**src/rtl/keccak_rc_gen.sv**
```systemverilog
// rtl/keccak_rc_gen.sv - Keccak-f[1600] round-constant generator driven by the 8-bit rc(t) LFSR.
// KECCAK_RC_UNROLL_EN: produce each constant in one GEN cycle instead of seven.
module keccak_rc_gen #(
  parameter int         ROUNDS    = 24,
  parameter logic [7:0] LFSR_INIT = 8'h01
) (
  input  logic        clk,
  input  logic        rst_n,
  input  logic        start,
  input  logic        rc_ready,
  output logic        rc_valid,
  output logic [63:0] rc_out,
  output logic [6:0]  round_out,
  output logic        busy,
  output logic        done
);

  localparam logic [1:0] IDLE = 2'd0;
  localparam logic [1:0] GEN  = 2'd1;
  localparam logic [1:0] HOLD = 2'd2;
  localparam logic [6:0] LAST_ROUND = 7'(ROUNDS - 1);

  logic [1:0] state;
  logic [7:0] lfsr;
  logic       accept;

  function automatic logic [7:0] lfsr_step(input logic [7:0] s);
    logic [8:0] t;
    t = {s, 1'b0};
    if (t[8]) t = t ^ 9'h071;
    return t[7:0];
  endfunction

  // Constant bit 2^j-1 carries rc(7*round+j).
  function automatic logic [5:0] bit_pos(input logic [2:0] j);
    logic [5:0] p;
    case (j)
      3'd0:    p = 6'd0;
      3'd1:    p = 6'd1;
      3'd2:    p = 6'd3;
      3'd3:    p = 6'd7;
      3'd4:    p = 6'd15;
      3'd5:    p = 6'd31;
      3'd6:    p = 6'd63;
      default: p = 6'd0;
    endcase
    return p;
  endfunction

  assign accept = rc_valid & rc_ready;

`ifdef KECCAK_RC_UNROLL_EN
  logic [63:0] gen_rc;
  logic [7:0]  gen_lfsr;

  always_comb begin
    gen_rc   = '0;
    gen_lfsr = lfsr;
    for (int k = 0; k < 7; k++) begin
      gen_rc[bit_pos(3'(k))] = gen_lfsr[0];
      gen_lfsr               = lfsr_step(gen_lfsr);
    end
  end
`else
  logic [2:0] j;
`endif

  always_ff @(posedge clk) begin
    if (!rst_n) begin
      state     <= IDLE;
      lfsr      <= LFSR_INIT;
      rc_out    <= '0;
      round_out <= '0;
      rc_valid  <= 1'b0;
      busy      <= 1'b0;
      done      <= 1'b0;
`ifndef KECCAK_RC_UNROLL_EN
      j         <= 3'd0;
`endif
    end else begin
      done <= 1'b0;
      // start restarts from round 0 in every state and outranks an accept.
      if (start) begin
        state     <= GEN;
        lfsr      <= LFSR_INIT;
        rc_out    <= '0;
        round_out <= '0;
        rc_valid  <= 1'b0;
        busy      <= 1'b1;
`ifndef KECCAK_RC_UNROLL_EN
        j         <= 3'd0;
`endif
      end else begin
        case (state)
          GEN: begin
`ifdef KECCAK_RC_UNROLL_EN
            rc_out   <= gen_rc;
            lfsr     <= gen_lfsr;
            rc_valid <= 1'b1;
            state    <= HOLD;
`else
            rc_out[bit_pos(j)] <= lfsr[0];
            lfsr               <= lfsr_step(lfsr);
            if (j == 3'd6) begin
              j        <= 3'd0;
              rc_valid <= 1'b1;
              state    <= HOLD;
            end else begin
              j <= j + 3'd1;
            end
`endif
          end
          HOLD: begin
            if (accept) begin
              rc_valid <= 1'b0;
              if (round_out == LAST_ROUND) begin
                busy  <= 1'b0;
                done  <= 1'b1;
                state <= IDLE;
              end else begin
                round_out <= round_out + 7'd1;
                rc_out    <= '0;
                state     <= GEN;
              end
            end
          end
          default: state <= IDLE;
        endcase
      end
    end
  end

endmodule

```
**config.mk**
```make
export PLATFORM = ihp-sg13g2
export DESIGN_NAME = keccak_rc_gen
export DESIGN_NICKNAME = d
export VERILOG_FILES = /design/src/rtl/keccak_rc_gen.sv
export SDC_FILE = /design/constraint.sdc
export NUM_CORES = 1
export LEC_CHECK = 0
export BUFFER_PORTS_ARGS = -buffer_cell sg13g2_buf_4
export CORE_MARGIN = 17
export CORE_UTILIZATION = 43
export CTS_BUF_LIST = sg13g2_buf_8
export DETAILED_ROUTE_END_ITERATION = 10
export GPL_TIMING_DRIVEN = 0
export HOLD_SLACK_MARGIN = 0.1
export PLACE_DENSITY_LB_ADDON = 0.3
export SETUP_SLACK_MARGIN = 0.2
export SYNTH_ARGS = -nofsm -noshare
export SYNTH_HDL_FRONTEND = slang
export SYNTH_SLANG_ARGS = --single-unit
```
**constraint.sdc**
```tcl
create_clock -name clk -period 2.7 [get_ports clk]
set_clock_uncertainty 0.2 [all_clocks]
set_input_delay 0 -clock clk [delete_from_list [all_inputs] [get_ports clk]]
set_output_delay 0 -clock clk [all_outputs]
set_load 0.05 [all_outputs]
```
==> metrics.txt, run 1 <==
PD cells 255 nW/um^2; Cell Area, Synth 3130 um^2; status finished, final reports clean; VDD IR-drop max 1.85 mV; Area Growth Syn to Fin 41.4%; initial antenna violation count 0; placed cell count 335; wl on Metal2 3570 um; Tapcell Cnt 0; yosys warns 1; post-route cell area 4420 um^2; Chip Width 119 um; DRC Markers 0; routed wl Metal3 2230 um; register area share after synthesis 47.0%; Final Max Tran Viols 0; Crit path arrival time 1.42 ns; post-detailed-routing wire length 5910 um; setup violators final 0; Worst Hold Class flip-flop to flip-flop; Netlist cell types 28; vias in the first global route 1543; share of layout cells above drive strength 1 10.2%; Total Power 1130 uW; routed length per instance 16.7 um; Core Rows 22; sequential standard cell area 1470 um^2; post-synth top area cell dfrbpq_1; crit path launch type flip-flop; Max clock buf depth 2; IO buf count 20; most used cell, CP nand3b_1; Worst-Skew Late Latency 0.16 ns; Final Cycle Share 58.2%; CP required 2.55 ns; fin nets 357; Clock Sinks 30; Metal4 Wirelength 107 um; multi-input logic area 1140 um^2; first-pass GRT wire length 9500 um; Synth top cells by count buf_1 (61), dfrbpq_1 (30), nand2_1 (22); CTS Buf Count 9; crit-path cells nor2_2 > nand3b_1 > o21ai_1 > nand3b_1 > and2_1 > dlygate4sd3_1; Reg clk slew, reported paths 0.02 ns; CTS root buf buf_8; Cell Area, Placed 4090 um^2; GR Overflow Total 0; Pleak 0.188 uW; gpl congestion 0.494; Setup crit end kind flip-flop; final hold violations 0; post-CTS sizing 0; Buf/Inv on CP 1; HPWL after DPL 4760 um; Max-Cap Viols 0; die area 14200 um^2; crit path kind flip-flop to flip-flop; H-Tree Depth 3; total track usage 6.08%; FF-to-FF setup slack 1.13 ns; CP max stage cell dlygate4sd3_1; vias 1487; IO Pins 78; post-route ant nets 0; most numerous cell in the Yosys netlist buf_1; pins over their fanout limit 0; maximum clock frequency 637 MHz; post-synthesis register bit count 30; Final Critical Period 1.57 ns; CTS tree done; Antenna Diode Count 0; DRT iter0 DRCs 67; top area cells in the synthesized netlist dfrbpq_1 (47%), buf_1 (14%), a21oi_1 (6.1%); Core ar. 7070 um^2; largest net degree at the start of global routing 9; delay-heaviest family, CP simple AND/OR/NAND/NOR gates; Synth top area share 47.0%; Top FF cell, synth dfrbpq_1; worst-margin pin slew 0.302 ns; Die Y 119 um; Avg Inst Size Synth 14.0 um^2; worst-path fanout max 4; Via density 4.21; Cells after Synth 223; Initial Utilization 44.3%; Setup TNS Final 0 ns; max incr delay on CP 0.37 ns; DR pass1 iterations 4; Max transition margin 88.0%; FILL cells 384; fin cells 353; RSZ-0062 raised after global routing false
==> stage by stage <==
step                      hold slack, ns  utilization (%)  worst slack (ns)
after floorplan                   -0.113                -              1.39
after global placement           -0.0367             57.1              1.39
after detailed placement         -0.0341             57.8              1.18
after CTS                          0.100             62.6              1.13
after global routing               0.120             62.6             0.992
final                             0.0972             62.6              1.13
==> routing by layer <==
layer | GRT usage [%] | vias up | part of all wire [%]
Metal5 | 0 | - | 0
Metal4 | 0 | 0 | 1.8
Metal3 | 8.49 | 22 | 38
Metal2 | 16.9 | 592 | 60
Metal1 | - | 873 | -
==> cells in the final DEF (no fill, tap or decap), types with 6 or more instances in the layout <==
master         Yosys  routed
nand2b_1           6       6
dfrbpq_1          30      30
xor2_1             6       6
buf_1             61      68
inv_1              4       6
nor2_1            19      19
a21oi_1           21      21
o21ai_1           10      10
buf_8              1      10
nand2_1           22      22
buf_4              1      21
tiehi              1      30
tielo              1      57
dlygate4sd3_1      0       7
nand3_1           10      10
==> worst reg2reg max path: cells and delay by family (launching register included) <==
kind	cells	stage delay [ns]
and+or+nand+nor	4	0.44
AOI/OAI and AO/OA	1	0.24
buffers and inverters	1	0.37
DFF	1	0.21
==> cell type report <==
class | count | share of cell area [%]
sequential | 30 | 33.2
multi-input combinational | 124 | 25.8
tie | 87 | 14.3
buffer | 63 | 10.9
timing repair buffer | 34 | 10.3
clock buffer | 9 | 4.80
inverter | 4 | 0.492
clock inverter | 2 | 0.246
==> final timing paths <==
check | start | endpoint | cells after the start
max | round_out[5] | state[0] | 6
min | lfsr[2] | lfsr[3] | 2
max reg2reg | round_out[5] | state[0] | 6
min reg2reg | lfsr[2] | lfsr[3] | 2
==> where the power goes <==
part	switching [uW]	total [uW]	internal, uW
clock	126	372	246
sequential	3.54	612	608
combinational	111	143	32.2
total	240	1130	886
==> state kept, by name (all words and copies together), names as in the netlist <==
name       cells
lfsr           8
rc_out         7
round_out      7
j              3
state          2
busy           1
done           1
rc_valid       1
==> cell families (layout without fill, tap and decap cells) <==
logic type	count (synthesis)	count (layout)	share of synthesized area, %
simple gates	85	85	23.9
buf+inv	67	112	16.1
compound gates	32	32	9.34
flops	30	30	47.0
xor+xnor	7	7	3.25
other cells	2	87	0.464
==> what timing repair did <==
item | 4_1_cts | 5_1_grt
hold buffers | 7 | 0
endpoints found under the hold margin | 22 | 0
endpoints found under the setup margin | 0 | 0
setup buffers | 0 | 0
(Power assumes the default switching activity.)
==> run 2, diff against run 1 <==
CORE_UTILIZATION = 41   (was 43)
clock period = 1.35 ns   (was 2.7 ns; I/O delays follow)
==> run 2 against run 1 <==
  * The run now ends with hold timing unresolved
  * First-iteration DRC count up 21%
  * Setup slack worse by 1.1 ns
  * Non-clock buffer count increased by 30
  * Largest power group unchanged
  * Largest cell class unchanged
==> metrics.txt, run 2 (synthesized netlist as in run 1, its figures left out) <==
status finished, violations left; failing checks hold timing; FF-to-FF setup slack 0.03 ns; initial antenna violation count 0; GR Overflow Total 0; Worst Hold Depth 5; delay-heaviest family, CP simple AND/OR/NAND/NOR gates; CTS tree done; most used cell, CP o21ai_1; Pleak 0.183 uW; vias in the first global route 1602; first-pass GRT wire length 10400 um; Max clock buf depth 2; min-delay src rc_ready; max reg flops 8; post-route ant nets 0; VDD IR-drop max 3.05 mV; largest net degree at the start of global routing 9; crit path kind flip-flop to flip-flop; Reg clk slew, reported paths 0.02 ns; reg2reg start round_out[6]; Worst Hold Class input port to flip-flop; Final Cycle Share 97.9%; PD cells 478 nW/um^2; routed length per instance 18.9 um; maximum clock frequency 757 MHz; final hold violations 1; most common cell after layout, fill and taps aside buf_1; Worst-Skew Late Latency 0.17 ns; Setup TNS Final 0 ns; Area Growth Syn to Fin 55.0%; r2r endpoint rc_out[0]; Largest Register lfsr; Total Power 2320 uW; crit path launch type flip-flop; vias 1686; DR pass1 iterations 4; fin nets 387; gpl congestion 0.526; Setup crit end kind flip-flop; IO Pins 78; DRC Markers 0; Crit path arrival time 1.15 ns; commonest non-fill, non-tap cells in the layout buf_1 (89), tielo (57), tiehi (30); total track usage 6.55%; setup violators final 0; Initial Utilization 43.3%; Core ar. 7220 um^2; crit-path cells nor2_2 > nand3b_1 > o21ai_1 > buf_8 > buf_16 > nand4_1 > o21ai_1; max incr delay on CP 0.20 ns; Clock Sinks 30; WHS Endpoint round_out[1]; Regs by FF count lfsr (8), rc_out (7), round_out (7); Tapcell Cnt 0; CTS Buf Count 9; RSZ-0062 raised after global routing true; Final Max Tran Viols 0; IO buf count 20; DRT iter0 DRCs 81; die area 14700 um^2; Via density 4.36; share of layout cells above drive strength 1 18.6%; Antenna Diode Count 0; Core Rows 22; CTS root buf buf_8; FF-to-FF path depth 7; HPWL after DPL 5060 um; Final Critical Period 1.32 ns; WHS -0.0370 ns; post-detailed-routing wire length 7310 um; H-Tree Depth 3; pins over their fanout limit 0; Die Y 121 um; CP required 1.18 ns; worst-margin pin slew 0.193 ns; Max-Cap Viols 0; Buf/Inv on CP 2; CP max stage cell o21ai_1; worst-path fanout max 8; Chip Width 121 um; Max transition margin 92.3%
[run 2: routing by layer]
metal	GRT usage, %	share of wire (%)	wire [um]	up-vias
Metal5	0	0	0	-
Metal4	0	6.0	436	0
Metal3	8.88	36	2610	67
Metal2	18.5	58	4260	680
Metal1	-	-	-	939
[run 2: worst max-delay path by stage]
stage                             from      endpoint  slack (ns)  cells past startpoint
after floorplan           round_out[6]     rc_out[0]        0.13                      6
after global placement        state[0]  round_out[1]        0.07                      6
final                     round_out[6]     rc_out[0]        0.03                      7
after detailed placement      state[0]  round_out[2]       -0.13                      7
after CTS                 round_out[5]     rc_out[3]        0.11                      7
after global routing      round_out[6]     rc_out[0]       -0.04                      7
[run 2: metrics by stage]
stage	cells	util (%)	area [um^2]	setup WS, ns
CTS	373	63.8	4610	0.111
floorplan	308	-	3760	0.134
finish	387	67.1	4850	0.0288
global route	387	67.1	4850	-0.0419
global placement	328	56.1	4050	0.0660
detailed placement	335	56.8	4100	-0.132
[run 2: power breakdown]
group | switching, uW | internal [uW] | total (uW)
Sequential | 5.83 | 1220 | 1220
Clock | 271 | 501 | 772
Combinational | 236 | 84.4 | 321
Total | 513 | 1800 | 2320
[run 2: worst reg2reg max path, stage delays in order (launching register included)]
cell      delay, ns
dfrbpq_2       0.18
nor2_2         0.06
nand3b_1       0.11
o21ai_1        0.20
buf_8          0.13
buf_16         0.07
nand4_1        0.13
o21ai_1        0.09
[run 2: what timing repair did]
item / in CTS / in global routing
endpoints found under the hold margin: 22 / 16
resized for setup: 14 / 23
pin swaps: 16 / 14
cloned: 0 / 0
setup buffers: 20 / 13
hold buffers: 3 / 1
setup endpoints to repair: 26 / 29
[run 2: area by class of cell]
type                       instances  area [um^2]
clock buffer                       9          212
fill                             345         2380
buffer                            63          492
sequential                        30         1490
multi-input combinational        124         1200
timing repair buffer              64          767
clock inverter                     6         32.7
tie                               87          631
inverter                           4         21.8
==> run 3, diff against run 2 <==
clock period = 1.2 ns   (was 1.35 ns; I/O delays follow)
==> run 3 against run 2 <==
  * Clock power grew 14%
  * Sequential share of layout area decreased by 0.42 points
  * Clock-buffer cell count did not move
  * Largest cell class unchanged
  * Register-to-register slack got worse by 0.099 ns
  * Design area increased by 1.5%
  * The run ends with hold timing, setup timing unresolved
  * Setup slack worse by 0.099 ns
  * Sequential power increased by 13%
==> metrics.txt, run 3 (synthesized netlist as in run 1, its figures left out) <==
Final Max Tran Viols 0; Final Critical Period 1.27 ns; crit path launch type flip-flop; CTS tree done; worst-path fanout max 8; placed cell count 335; Worst setup startpoint round_out[6]; Worst Hold Class input port to flip-flop; PD cells 535 nW/um^2; Final Cycle Share 106%; Reg clk slew, reported paths 0.03 ns; Setup TNS Final -0.458 ns; gpl congestion 0.509; Chip Width 121 um; WHS -0.00988 ns; Setup crit end kind flip-flop; final worst slack -0.0706 ns; r2r endpoint rc_out[0]; Largest Register lfsr; Tapcell Cnt 0; FF-to-FF path depth 7; VDD IR-drop max 3.42 mV; Total Power 2630 uW; fin nets 382; max reg flops 8; sequential standard cell area 1490 um^2; GR Overflow Total 0; vias in the first global route 1653; routed length per instance 19.0 um; Worst Hold Depth 5; pins over their fanout limit 0; H-Tree Depth 3; Antenna Diode Count 0; IO buf count 20; total track usage 6.73%; FF-to-FF setup slack -0.07 ns; Core ar. 7220 um^2; Max clock buf depth 2; IO Pins 78; first-pass GRT wire length 10800 um; CTS Buf Count 9; Max transition margin 92.8%; share of layout cells above drive strength 1 24.3%; Max-Cap Viols 0; initial antenna violation count 0; RSZ-0062 raised after global routing true; most common cell after layout, fill and taps aside buf_1; setup violators final 11; die area 14700 um^2; vias 1697; fin cells 383; reg2reg start round_out[6]; Metal4 Wirelength 544 um; Place WS -0.302 ns; Core Rows 22; Pleak 0.179 uW; Clock Sinks 30; FILL cells 355; routed wl Metal3 2590 um; CP required 1.03 ns; worst-margin pin slew 0.180 ns; wl on Metal2 4160 um; Metal4 usage 0%; Area Growth Syn to Fin 57.4%; global-route Metal3 utilization 9.26%; maximum clock frequency 787 MHz; failing checks hold timing, setup timing; Crit path arrival time 1.10 ns; Worst setup endpoint rc_out[0]; post-detailed-routing wire length 7290 um; DRT iter0 DRCs 123; largest net degree at the start of global routing 9; Die Y 121 um; Worst-Skew Late Latency 0.17 ns; DR pass1 iterations 4; Metal2 Usage GRT 18.8%; Regs by FF count lfsr (8), rc_out (7), round_out (7); Initial Utilization 43.3%; CTS root buf buf_8; Via density 4.43; post-route ant nets 0; multi-input logic area 1270 um^2; busiest grt layer Metal2; crit path kind flip-flop to flip-flop; HPWL after DPL 4980 um; commonest non-fill, non-tap cells in the layout buf_1 (82), tielo (57), tiehi (30); DRC Markers 0; status finished, violations left; final hold violations 1
-- run 3: area by class of cell --
type	instances	area share [%]
clock inverter	7	0.774
timing repair buffer	59	15.5
sequential	30	30.3
buffer	63	10.0
clock buffer	9	4.31
tie	87	12.8
multi-input combinational	124	25.9
inverter	4	0.442
-- run 3: worst min-delay path by stage --
stage,startpoint,slack [ns],endpoint
4_1_cts,start,-0.20,busy
3_3_place_gp,rst_n,-0.04,state[0]
3_5_place_dp,rst_n,-0.03,state[0]
2_1_floorplan,rst_n,-0.11,state[0]
5_1_grt,rc_ready,0.0006,state[1]
6_report,rc_ready,-0.01,state[1]
-- run 3: routing by layer --
metal | up-vias | share of wire, %
Metal1 | 929 | -
Metal2 | 689 | 57
Metal3 | 79 | 36
Metal4 | 0 | 7.5
Metal5 | - | 0
-- run 3: critical path, stage by stage, from the launching register on --
cell	delay, ns
dfrbpq_2	0.18
nor2_2	0.06
nand3b_1	0.13
o21ai_1	0.20
buf_8	0.13
buf_16	0.07
nand4_1	0.09
o21ai_1	0.07
-- run 3: through the flow --
step | hold WS (ns) | utilization [%] | instance area, um^2
3_3_place_gp | -0.0363 | 56.1 | 4050
5_1_grt | 0.000626 | 68.1 | 4920
4_1_cts | -0.198 | 65.6 | 4740
3_5_place_dp | -0.0342 | 56.8 | 4100
2_1_floorplan | -0.113 | - | 3760
6_report | -0.00988 | 68.1 | 4920
-- run 3: what timing repair did --
action                     in CTS  in global routing
hold endpoints to repair       21                 21
hold buffers                    1                  1
gates resized for setup        39                 21
gates cloned                    0                  0
setup buffers                  22                  8
pin swaps                      25                 13
setup endpoints to repair      29                 30
-- run 3: power by group --
part / internal, uW / switching, uW
Sequential: 1370 / 8.17
Clock: 567 / 316
Combinational: 103 / 270
Total: 2040 / 594
